<file path="src/rtl/pc_sequencer.sv">
// pc_sequencer: registered program counter with step, branch, jump,
// call/return through a circular return-address stack, and stall.
//
// Ports:
//   clk, reset        rising-edge clock, synchronous active-high reset
//   stall             hold pc, RAS and flags; requests are dropped
//   branch_en/offset  pc <- pc + offset (two's complement, wraps)
//   jump_en/target    pc <- target; with call_en, push pc + STEP
//   ret_en            pop RAS into pc (pc + STEP and underflow if empty)
//   pc, pc_plus_step  fetch address and its combinational successor
//   ras_empty/full    decoded from the entry count
//   ras_overflow      sticky: push while full
//   ras_underflow     sticky: pop while empty
module pc_sequencer #(
    parameter int                     WIDTH        = 16,
    parameter int                     STEP         = 1,
    parameter logic [WIDTH-1:0]       RESET_VECTOR = '0,
    parameter int                     RAS_DEPTH    = 4
) (
    input  logic             clk,
    input  logic             reset,
    input  logic             stall,
    input  logic             branch_en,
    input  logic [WIDTH-1:0] branch_offset,
    input  logic             jump_en,
    input  logic [WIDTH-1:0] jump_target,
    input  logic             call_en,
    input  logic             ret_en,
    output logic [WIDTH-1:0] pc,
    output logic [WIDTH-1:0] pc_plus_step,
    output logic             ras_empty,
    output logic             ras_full,
    output logic             ras_overflow,
    output logic             ras_underflow
);

    localparam int PTR_W = $clog2(RAS_DEPTH);
    localparam int CNT_W = PTR_W + 1;

    localparam logic [WIDTH-1:0] STEP_W   = WIDTH'(STEP);
    localparam logic [CNT_W-1:0] CNT_FULL = CNT_W'(RAS_DEPTH);
    localparam logic [PTR_W-1:0] PTR_LAST = PTR_W'(RAS_DEPTH - 1);

    logic [WIDTH-1:0] rasMem [RAS_DEPTH];
    logic [PTR_W-1:0] topPtr;
    logic [CNT_W-1:0] rasCount;
    logic [PTR_W-1:0] pushPtr;

    assign pc_plus_step = pc + STEP_W;
    assign ras_empty    = (rasCount == '0);
    assign ras_full     = (rasCount == CNT_FULL);

    // The slot above top is free when not full and holds the oldest
    // entry when full, so a push always writes there and advances top.
    assign pushPtr = topPtr + 1'b1;

    always_ff @(posedge clk) begin
        if (reset) begin
            pc            <= RESET_VECTOR;
            topPtr        <= PTR_LAST;
            rasCount      <= '0;
            ras_overflow  <= 1'b0;
            ras_underflow <= 1'b0;
        end else if (!stall) begin
            if (ret_en) begin
                if (ras_empty) begin
                    pc            <= pc_plus_step;
                    ras_underflow <= 1'b1;
                end else begin
                    pc       <= rasMem[topPtr];
                    topPtr   <= topPtr - 1'b1;
                    rasCount <= rasCount - 1'b1;
                end
            end else if (jump_en) begin
                pc <= jump_target;
                if (call_en) begin
                    rasMem[pushPtr] <= pc_plus_step;
                    topPtr          <= pushPtr;
                    if (ras_full) begin
                        ras_overflow <= 1'b1;
                    end else begin
                        rasCount <= rasCount + 1'b1;
                    end
                end
            end else if (branch_en) begin
                pc <= pc + branch_offset;
            end else begin
                pc <= pc_plus_step;
            end
        end
    end

endmodule

</file>
<file path="config.mk">
export PLATFORM = asap7
export DESIGN_NAME = pc_sequencer
export DESIGN_NICKNAME = d
export VERILOG_FILES = /design/src/rtl/pc_sequencer.sv
export SDC_FILE = /design/constraint.sdc
export NUM_CORES = 1
export LEC_CHECK = 0
export ABC_AREA = 1
export BUFFER_PORTS_ARGS = -buffer_cell BUFx2_ASAP7_75t_R
export CELL_PAD_IN_SITES_DETAIL_PLACEMENT = 1
export CELL_PAD_IN_SITES_GLOBAL_PLACEMENT = 2
export CORE_MARGIN = 1.2
export CORE_UTILIZATION = 30
export CORNER = BC
export DETAILED_ROUTE_END_ITERATION = 8
export PLACE_DENSITY_LB_ADDON = 0.25
export SLEW_MARGIN = 40
export SYNTH_ARGS = -nofsm -noshare
export SYNTH_HDL_FRONTEND = slang
export SYNTH_SLANG_ARGS = --single-unit
export TNS_END_PERCENT = 20
</file>
<file path="constraint.sdc">
# times in ps, capacitances in fF
create_clock -name clk -period 440 [get_ports clk]
set_input_delay 44 -clock clk [delete_from_list [all_inputs] [get_ports clk]]
set_output_delay 44 -clock clk [all_outputs]
set_load 3 [all_outputs]
</file>
# == Yosys cells after proc, flatten, opt, wreduce, memory -nomap -nowiden ==
# Memories as Yosys holds them, arrays and structs flattened. A register that Yosys moved wholly into a read port is not among the register bits.
# Index checks and enable logic that the tools add are counted.
# totals
ff_bits,23
mem_bits_rw,64
input_bits,39
elab_cells,45
mem_count,1
# classes
addsub,6
n_eq_ne,3
n_mux,21
bitwise,2
reduce_logical,7
# memory_table
memory,depth,width,rd,rd_ports_with_merged_regs,wr,line_no,text
rasMem,4,16,1,1,1,44,logic [WIDTH-1:0] rasMem [RAS_DEPTH];
# ops
operator,count
2-to-1 mux 16 bit,4
adder 16 x 1 -> 16 bit (second input constant),1
adder 16 bit,1
2-to-1 mux 3 bit,5
2-to-1 mux 2 bit,6
AND reduction 5 bit,2
2-to-1 mux 1 bit,6
!= test 2 bit (second input constant),2
AND reduction 4 bit,1
nonzero test 2 bit,2
adder 3 x 1 -> 3 bit (second input constant),1
== test 3 bit (second input constant),1
logical NOT 3 bit,1
AND reduction 3 bit,1
subtractor 3 x 1 -> 3 bit (second input constant),1
adder 2 x 1 -> 2 bit (second input constant),1
inverter 1 bit,2
subtractor 2 x 1 -> 2 bit (second input constant),1

# == Longest topological paths before layout ==
# Gate-level depths: netlist of the first run.
# logic_depth
ltp_word,6
mapped_depth,13
ltp_nobuf,12

# == Worst setup path after synthesis of the first run ==
# No wires, ideal clock.
# synth_timing
path_kind,reg-to-reg
startpoint,register pc[0]
endpoint,register pc[10]
setup_time_ps,15.3
t_arrival_ps,228.4
t_required_ps,424.7
path_slack_ps,196.3
path_stages_with_launch,13
path_buffers,1
period_less_slack_ps,243.7
cell_sequence,DFFHQNx1 -> BUFx6f -> INVx2 -> NAND2x1 -> INVx1 -> FAx1 -> NOR2x1 -> NAND2x1 -> AOI21x1 -> AOI21x1 -> XOR2x2 -> OAI21x1 -> AOI21x1
# synth_via
elab_chain_cells,4
elab_cells_between_ends,6
# synth_lines
item,line_no,text
start: declaration,29,"output logic [WIDTH-1:0] pc,"
start signal: assignment,67,pc <= pc_plus_step;
start signal: assignment,70,pc <= rasMem[topPtr];
start signal: assignment,75,pc <= jump_target;
adder 16 x 1 -> 16 bit or adder 16 bit (tied branches),"49, 86",
2-to-1 mux 16 bit,85,end else if (branch_en) begin
2-to-1 mux 16 bit,74,end else if (jump_en) begin
2-to-1 mux 16 bit *,65,if (ret_en) begin
# Every way passes the cells marked *; elsewhere a longest branch is shown, timed or not.
# A chain may end at the register's enable or synchronous reset.

# == Worst setup path after layout of the first run ==
# layout_timing
startpoint,register pc[0]
endpoint,output port pc_plus_step[14]
# layout_via
elab_chain_cells,1
# layout_lines
item,line_no,text
adder 16 x 1 -> 16 bit,49,assign pc_plus_step = pc + STEP_W;
end: declaration,30,"output logic [WIDTH-1:0] pc_plus_step,"
# Every way passes these cells.

==> flow_metrics.tcl, run 1 <==
set metrics [dict create \
    most-common-layout-cells "AO21x1 (163), NOR2x1 (107), DFFHQNx1 (89)" \
    place_hpwl_um 1680 \
    cts_setup_buffers 0 \
    slew_headroom_pct 61.7 \
    grt_max_degree 33 \
    final-max-slew-violation-count 0 \
    initial_utilization_pct 30.4 \
    cts.repair.resized 0 \
    synth_xor_area_share_pct 5.97 \
    yosysWarnings 1 \
    cts_hold_buf 0 \
    clk_pin_slew_ps 22 \
    viasPerCell 6.66 \
    firstDrtPassIters 3 \
    synthCells 765 \
    synth-seq-cells 89 \
    drtAntennaViolNets 0 \
    setup_slack_ps 100 \
    cap_violations 0 \
    grt_pass1_vias 6084 \
    yosysSeqAreaShare_pct 29.3 \
    whs_ps 4.87 \
    syn_to_final_growth_pct 9.55 \
    port_buffers 74 \
    numCtsBuffers 9 \
    critPathLaunchType "register" \
    crit_type "reg -> out" \
    tns_ps 0 \
    ir_worst_vdd_mv 2.13 \
    m4WireLength_um 80 \
    setup_viol 0 \
    synth_comb_area_leader "compound AO/OA/AOI/OAI gates" \
    power.leakage_uw 0.0583 \
    crit_arrival_ps 296 \
    synth_fp_nets 805 \
    cp.required_ps 396 \
    place_congestion 0.530 \
    fmax_mhz 2940 \
    cts_root_buffer "BUFx4" \
    dp_cells 928 \
    grt_setup_unrepaired "false" \
    io_pins 75 \
    final_core_util_pct 33.4 \
    ys_types 30 \
    fin_skew_ps 4.13 \
    htree_num_levels 3 \
    cts_tree "built" \
    antenna_cells 0 \
    synth-simple-area-share_pct 23.0 \
    synth_fa_ha_area_share_pct 0.230 \
    cp_max_fo 9 \
    wl_per_cell_um 2.28 \
    layout_commonest_cell "AO21x1" \
    chipWidth_um 19.6 \
    power_density_nw_per_um2 10100 \
    synth_compound_area_share_pct 33.3 \
    pre_cts_ws_ps 154 \
    rows 63 \
    grt_overflow_total 0 \
    avgSynthCellArea_um2 0.116 \
    vias 6285 \
    clkLatencyLatePin_ps 50 \
    hp-class "in -> reg" \
    hold_depth 2 \
    wl_m2_um 986 \
    nFillCells 1731 \
    outcome "finished clean" \
    grt.total_usage_pct 6.81 \
    drtIter0Drc 94 \
    hold_violations 0 \
    min_period_ps 340 \
    drc 0 \
    dr_wl_m3_um 1020 \
    totalWireLength_um 2150 \
    stdcell_count 944 \
    cts_max_path_buffers 2 \
    ff2ff_path_depth 8 \
    timing.final.crit_share_pct 77.2 \
    clkSinkCount 89 \
    grt_pass1_wl_um 3320 \
    synth_area_um2 88.7 \
    core_area_um2 291 \
    final_nets 853 \
    layout-drive-gt1-share_pct 25.7 \
    end_kind "output port" \
    die_height_um 19.6 \
    die_area_um2 384 \
    worst_pin_slew_ps 123 \
]
## critical path: stages, from the launching register on
cell,delay [ps]
DFFHQNx1,71
NOR2x2,25
NAND3x2,21
NOR3x2,21
NAND3x2,25
NOR2x1,16
INVx1,10
NAND2x1,14
INVx2,15
BUFx2,20
## path summary, 6_finish.rpt
kind | startpoint | to | slack (ps)
min | reset | pc[0] | 5
min reg2reg | rasCount[1] | rasCount[1] | 45
max reg2reg | rasCount[0] | rasCount[2] | 155
max | pc[0] | pc_plus_step[14] | 100
## power by group
part,switching (uW),internal [uW],total (uW)
registers,40.8,379,420
clock network,116,106,223
logic,178,162,340
## layout make-up
class	count	area (um^2)	share of cell area, %
well taps	126	3.67	3.78
clock buffers	13	1.74	1.79
clock inverters	3	0.525	0.540
inverters	92	4.16	4.28
multi-input cells	544	55.4	57.1
flip-flops and latches	89	26.0	26.7
repair buffers	77	5.66	5.82
## synthesized netlist by cell type
cell | number | area (um^2)
NOR3x2 | 1 | 0.292
INVx2 | 7 | 0.408
AOI21x1 | 46 | 5.37
AO22x1 | 1 | 0.131
AOI211x1 | 2 | 0.350
XNOR2x2 | 6 | 0.962
BUFx3 | 9 | 0.787
AO21x1 | 163 | 14.3
INVx3 | 1 | 0.0729
BUFx6f | 1 | 0.146
NOR3x1 | 3 | 0.481
AND2x2 | 19 | 1.66
AND3x4 | 4 | 0.816
OA211x2 | 5 | 0.583
DFFHQNx1 | 89 | 26.0
BUFx2 | 30 | 2.19
AND3x1 | 8 | 0.700
OR3x1 | 1 | 0.0875
NOR2x1 | 107 | 9.36
FAx1 | 1 | 0.204
XOR2x2 | 27 | 4.33
NOR2x2 | 3 | 0.437
NAND3x1 | 2 | 0.321
INVx1 | 84 | 3.67
NAND2x1 | 60 | 5.25
AOI221x1 | 3 | 0.612
OAI21x1 | 38 | 4.43
OA21x2 | 37 | 3.78
OR2x2 | 5 | 0.437
NAND3x2 | 2 | 0.583
## registers in the layout, summed over array words and instances, names as in the netlist, named ones only
name / flops
pc: 16
ras_overflow: 1
rasCount: 3
topPtr: 2
ras_underflow: 1
rasMem: 64
## logic make-up (layout without fill, tap and decap cells)
group	count (synthesis)	count (layout)
DFF	89	89
and+or+nand+nor	215	215
adders and majority gates	1	1
xor gates and xnor gates	33	33
AOI/OAI and AO/OA	295	295
buffers and inverters	132	185
## metrics by stage
stage               power [uW]  cell area (um^2)
floorplan                  720              88.7
global placement           772              94.9
detailed placement         775              94.9
CTS                        990              97.1
global route              1020              97.1
finish                     982              97.1
## routing by layer
metal	vias up	GRT usage (%)	part of all wire, %
M5	0	1.86	3.1
M2	3462	16.4	46
M6	0	0	0
M4	64	1.06	3.7
M3	172	13.7	47
M7	-	0	0
M1	2587	-	-
Note: power is estimated with default switching activity, not from simulation.
==> inputs of run 2 (changes only) <==
--- a/config.mk
+++ b/config.mk
@@ -5,7 +5,7 @@
 export SDC_FILE = /design/constraint.sdc
 export NUM_CORES = 1
 export LEC_CHECK = 0
-export ABC_AREA = 1
+export ABC_AREA = 0
 export BUFFER_PORTS_ARGS = -buffer_cell BUFx2_ASAP7_75t_R
 export CELL_PAD_IN_SITES_DETAIL_PLACEMENT = 1
 export CELL_PAD_IN_SITES_GLOBAL_PLACEMENT = 2
==> constraint.sdc (replaced) <==
# times in ps, capacitances in fF
create_clock -name clk -period 280 [get_ports clk]
set_input_delay 28 -clock clk [delete_from_list [all_inputs] [get_ports clk]]
set_output_delay 28 -clock clk [all_outputs]
set_load 3 [all_outputs]
==> flow_metrics.tcl, run 2 <==
set metrics [dict create \
    grt_pass1_vias 6126 \
    grt_pass1_wl_um 3340 \
    numCtsBuffers 9 \
    worst_pin_slew_ps 130 \
    ir_worst_vdd_mv 4.17 \
    clkLatencyLatePin_ps 50 \
    fin_area_um2 93.6 \
    synth_flop_cell "DFFHQNx1" \
    critPathLaunchType "register" \
    rows 60 \
    chipWidth_um 18.9 \
    regMostFlops "rasMem" \
    totalWireLength_um 2170 \
    fin_skew_ps 3.50 \
    layout_commonest_cell "NAND2x1" \
    slew_headroom_pct 59.5 \
    drtAntennaViolNets 0 \
    cts_max_path_buffers 2 \
    htree_num_levels 3 \
    netlist.area_leader.share_pct 31.7 \
    power.leakage_uw 0.0642 \
    largest_reg_flops 64 \
    viasPerCell 7.14 \
    fmax_mhz 3450 \
    crit_arrival_ps 262 \
    grt.total_usage_pct 7.23 \
    ys_top_cells_by_area "DFFHQNx1 (32%), NAND2x1 (10%), OA21x2 (9.0%), OA211x2 (7.5%), XNOR2x2 (6.1%)" \
    place_hpwl_um 1640 \
    synth_area_um2 81.9 \
    clkSinkCount 89 \
    port_buffers 74 \
    final-max-slew-violation-count 0 \
    slowest_stage "DFFHQNx1" \
    setup_slack_ps -10.1 \
    cts_root_buffer "BUFx4" \
    core_area_um2 267 \
    power_density_nw_per_um2 15500 \
    cp_max_fo 2 \
    p_total_uw 1450 \
    place_congestion 0.561 \
    crit_family "simple AND/OR/NAND/NOR gates" \
    yosysSeqAreaShare_pct 31.7 \
    synthCells 673 \
    crit_type "reg -> out" \
    grt_overflow_total 0 \
    yosysWarnings 1 \
    yosys.area.top_type "DFFHQNx1" \
    grt_setup_unrepaired "true" \
    register_area_um2 26.0 \
    layout-drive-gt1-share_pct 47.1 \
    hold_violations 0 \
    wl_per_cell_um 2.45 \
    pre_cts_ws_ps 0.135 \
    drtIter0Drc 144 \
    die_height_um 18.9 \
    place_area_um2 90.9 \
    cap_violations 0 \
    final_nets 797 \
    synth_most_common_cell "NAND2x1" \
    most-common-layout-cells "NAND2x1 (98), DFFHQNx1 (89), INVx1 (75)" \
    cp.required_ps 252 \
    cp_common_cell "OR4x1" \
    clk_pin_slew_ps 22 \
    setup_viol 7 \
    end_kind "output port" \
    drc 0 \
    hp-class "in -> reg" \
    initial_utilization_pct 30.7 \
    outcome "complete, but fails checks" \
    synth_fp_nets 713 \
    firstDrtPassIters 4 \
    antenna_cells 0 \
    synth.top_cells.by_count "NAND2x1 (98), DFFHQNx1 (89), INVx1 (75)" \
    syn_to_final_growth_pct 14.3 \
    grt_max_degree 30 \
    io_pins 75 \
    vias 6296 \
    timing.final.crit_share_pct 104 \
    cts_tree "built" \
    multi_input_area_um2 49.8 \
    violations "setup timing" \
    slowest_delay_ps 41 \
    top_regs "rasMem: 64 flops, pc: 16 flops, rasCount: 3 flops" \
    avgSynthCellArea_um2 0.122 \
    path_cells "OR4x1, OR5x1, OR4x1, OR3x1, BUFx3, AND2x4, BUFx6f" \
    final_core_util_pct 35.1 \
    cp_num_buf_inv 2 \
    ys_types 29 \
    synthArstFlopShare_pct 0 \
    synth-seq-cells 89 \
    min_period_ps 290 \
    nFillCells 1585 \
    die_area_um2 358 \
]
## run 2: cell count changes after synthesis, moves of 19 or more
cell	previous run	this run
NAND2x1	60	98
NOR2x1	107	11
AO21x1	163	49
OAI21x1	38	11
AOI21x1	46	5
AO221x1	0	19
OA211x2	5	53
OA21x2	37	72
OR3x1	1	24
XNOR2x2	6	31
## run 2: final timing paths
kind	cells past startpoint	slack [ps]	endpoint	start
hold reg to reg	2	45	rasMem[2][5]	rasMem[2][5]
hold / removal	3	5	pc[12]	reset
setup / recovery	7	-10	pc_plus_step[14]	pc[3]
setup reg to reg	10	-3	pc[15]	pc[3]
## run 2: power breakdown
group	switching (uW)	internal (uW)	total [uW]
Clock	176	126	303
Combinational	224	284	508
Sequential	56.1	581	638
## run 2: kinds of logic (layout without fill, tap and decap cells)
kind of cell / count (synthesis) / count (layout) / share of synthesized area, %
AO/OA/AOI/OAI: 219 / 219 / 29.4
AND/OR/NAND/NOR: 195 / 195 / 21.0
flip-flops: 89 / 89 / 31.7
adder cells (fa/ha/maj): 14 / 14 / 2.33
XOR/XNOR: 40 / 40 / 7.83
buffers and inverters: 116 / 205 / 7.74
## run 2: tightest hold or removal path, delay by kind of cell
kind	cells	cell delay (ps)
buf+inv	2	28
compound gates	1	10
## run 2: what timing repair did
action | CTS | global route
gates resized for setup | 13 | 7
setup endpoints to repair | 6 | 12
endpoints found under the hold margin | 2 | 0
hold buffers | 1 | 0
pin swaps | 7 | 7
setup buffers | 6 | 0
## run 2: per-layer routing
metal,global-route usage (%),up-vias,routed length [um]
M4,2.02,50,112
M5,1.33,0,47
M7,0,-,0
M2,16.8,3557,952
M1,-,2454,-
M3,14.8,235,1050
M6,0,0,0
## run 2: layout make-up
cell class,instances,share of cell area [%]
Clock inverter,3,0.296
Inverter,75,3.50
Sequential cell,89,27.7
Timing Repair Buffer,114,10.1
Tap cell,120,3.74
Multi-Input combinational cell,468,53.1
Clock buffer,13,1.51
## run 2: metrics by stage
step / hold WS [ps] / cells / setup TNS (ps)
6_report: 4.91 / 882 / -33.9
5_1_grt: 3.40 / 882 / -104
4_1_cts: 3.06 / 882 / -46.9
3_5_place_dp: 45.0 / 860 / 0
3_3_place_gp: 44.6 / 860 / 0
2_1_floorplan: 23.8 / 673 / -137
==> inputs of run 3 (changes only) <==
--- a/config.mk
+++ b/config.mk
@@ -13,7 +13,7 @@
 export CORE_UTILIZATION = 30
 export CORNER = BC
 export DETAILED_ROUTE_END_ITERATION = 8
-export PLACE_DENSITY_LB_ADDON = 0.25
+export PLACE_DENSITY_LB_ADDON = 0.1
 export SLEW_MARGIN = 40
 export SYNTH_ARGS = -nofsm -noshare
 export SYNTH_HDL_FRONTEND = slang
==> flow_metrics.tcl, run 3 (same netlist as run 2, synthesis figures left out) <==
set metrics [dict create \
    grt_setup_unrepaired "true" \
    critPathLaunchType "register" \
    grt_overflow_total 0 \
    die_height_um 18.9 \
    die_area_um2 358 \
    antenna_cells 0 \
    initial_utilization_pct 30.7 \
    regMostFlops "rasMem" \
    grt_pass1_wl_um 3330 \
    drc 0 \
    viasPerCell 7.04 \
    wl_m2_um 944 \
    grt_max_degree 33 \
    drtIter0Drc 154 \
    final-max-slew-violation-count 0 \
    cap_violations 0 \
    layout_commonest_cell "NAND2x1" \
    outcome "complete, but fails checks" \
    fmax_mhz 3440 \
    vias 6215 \
    core_area_um2 267 \
    hp-class "in -> reg" \
    dr_wl_m3_um 1050 \
    violations "setup timing" \
    path_cells "OR4x1, OR5x1, OR4x1, OR3x1, XNOR2x2, BUFx3, AO21x1, AO221x1, AO21x1, OA211x2" \
    numCtsBuffers 9 \
    setup_slack_ps -10.4 \
    stdcell_count 883 \
    largest_reg_flops 64 \
    crit_type "reg -> reg" \
    whs_ps 8.99 \
    firstDrtPassIters 3 \
    place_congestion 0.533 \
    drtAntennaViolNets 0 \
    timing.final.crit_share_pct 104 \
    nFillCells 1605 \
    layout-drive-gt1-share_pct 47.2 \
    clkLatencyLatePin_ps 50 \
    cp_max_fo 6 \
    clk_pin_slew_ps 23 \
    port_buffers 74 \
    syn_to_final_growth_pct 15.1 \
    crit_arrival_ps 339 \
    most-common-layout-cells "NAND2x1 (98), DFFHQNx1 (89), INVx1 (75)" \
    worst_pin_slew_ps 124 \
    grt.total_usage_pct 7.28 \
    totalWireLength_um 2160 \
    grt_pass1_vias 6089 \
    clkSinkCount 89 \
    power_density_nw_per_um2 15800 \
    cts_root_buffer "BUFx4" \
    min_period_ps 290 \
    chipWidth_um 18.9 \
    dp_cells 860 \
    ir_worst_vdd_mv 4.61 \
    cts_max_path_buffers 2 \
    setup_viol 4 \
    end_kind "register" \
    slowest_stage "DFFHQNx1" \
    hold_violations 0 \
    power.leakage_uw 0.0642 \
    slowest_delay_ps 41 \
    final_nets 798 \
    wl_per_cell_um 2.44 \
    fin_skew_ps 3.80 \
    io_pins 75 \
    slew_headroom_pct 61.1 \
    rows 60 \
    cp.required_ps 328 \
    htree_num_levels 3 \
    cts_tree "built" \
    top_regs "rasMem: 64 flops, pc: 16 flops, rasCount: 3 flops" \
    place_hpwl_um 1620 \
    m4WireLength_um 103 \
]
==> run 3: final timing paths <==
check                       start      endpoint  slack [ps]  cells after the start
setup / recovery            pc[3]        pc[15]         -10                     10
hold / removal    jump_target[12]        pc[12]           9                      4
setup reg to reg            pc[3]        pc[15]         -10                     10
hold reg to reg      rasMem[3][7]  rasMem[3][7]          45                      2
==> run 3: through the flow <==
| step | setup WS, ps | total power [uW] | area [um^2] | TNS [ps] | utilization (%) |
|---|---|---|---|---|---|
| floorplan | -37.8 | 1060 | 81.9 | -137 | - |
| global placement | 0.745 | 1160 | 90.9 | 0 | 34.1 |
| detailed placement | -1.68 | 1160 | 90.9 | -1.68 | 34.1 |
| CTS | -11.4 | 1500 | 93.9 | -45.9 | 35.2 |
| global route | -18.3 | 1540 | 94.3 | -87.3 | 35.3 |
| finish | -10.4 | 1490 | 94.3 | -31.1 | 35.3 |
==> run 3: cell type report <==
cell class | count | area, um^2 | area share [%]
Clock buffer | 11 | 1.47 | 1.56
Clock inverter | 5 | 0.919 | 0.974
Inverter | 75 | 3.28 | 3.48
Multi-Input combinational cell | 468 | 49.8 | 52.8
Sequential cell | 89 | 26.0 | 27.5
Tap cell | 120 | 3.50 | 3.71
Timing Repair Buffer | 115 | 9.43 | 10.0
==> run 3: report_power, final <==
group / switching, uW / total (uW) / internal (uW)
logic: 223 / 508 / 285
registers: 56.4 / 638 / 581
clock network: 193 / 341 / 148
==> run 3: critical path: cells and delay by family, from the launching register on <==
| kind | cells | cell delay, ps |
|---|---|---|
| AND/OR/NAND/NOR | 4 | 128 |
| buffers and inverters | 1 | 19 |
| flip-flops | 1 | 41 |
| AO/OA/AOI/OAI | 4 | 73 |
| XOR/XNOR | 1 | 26 |
==> run 3: routing by layer <==
metal  vias up  track usage (%)  share of wire, %
M4          40             2.13               4.8
M5           0             1.34               2.5
M6           0                0                 0
M3         203             15.0                49
M2        3516             16.8                44
M1        2456                -                 -
M7           -                0                 0
==> run 3: what timing repair did <==
action | 4_1_cts | 5_1_grt
gates cloned | 0 | 0
endpoints found under the hold margin | 3 | 0
pin swaps | 8 | 9
setup buffers | 3 | 3
resized for setup | 9 | 6
hold buffers | 2 | 0
endpoints found under the setup margin | 7 | 11
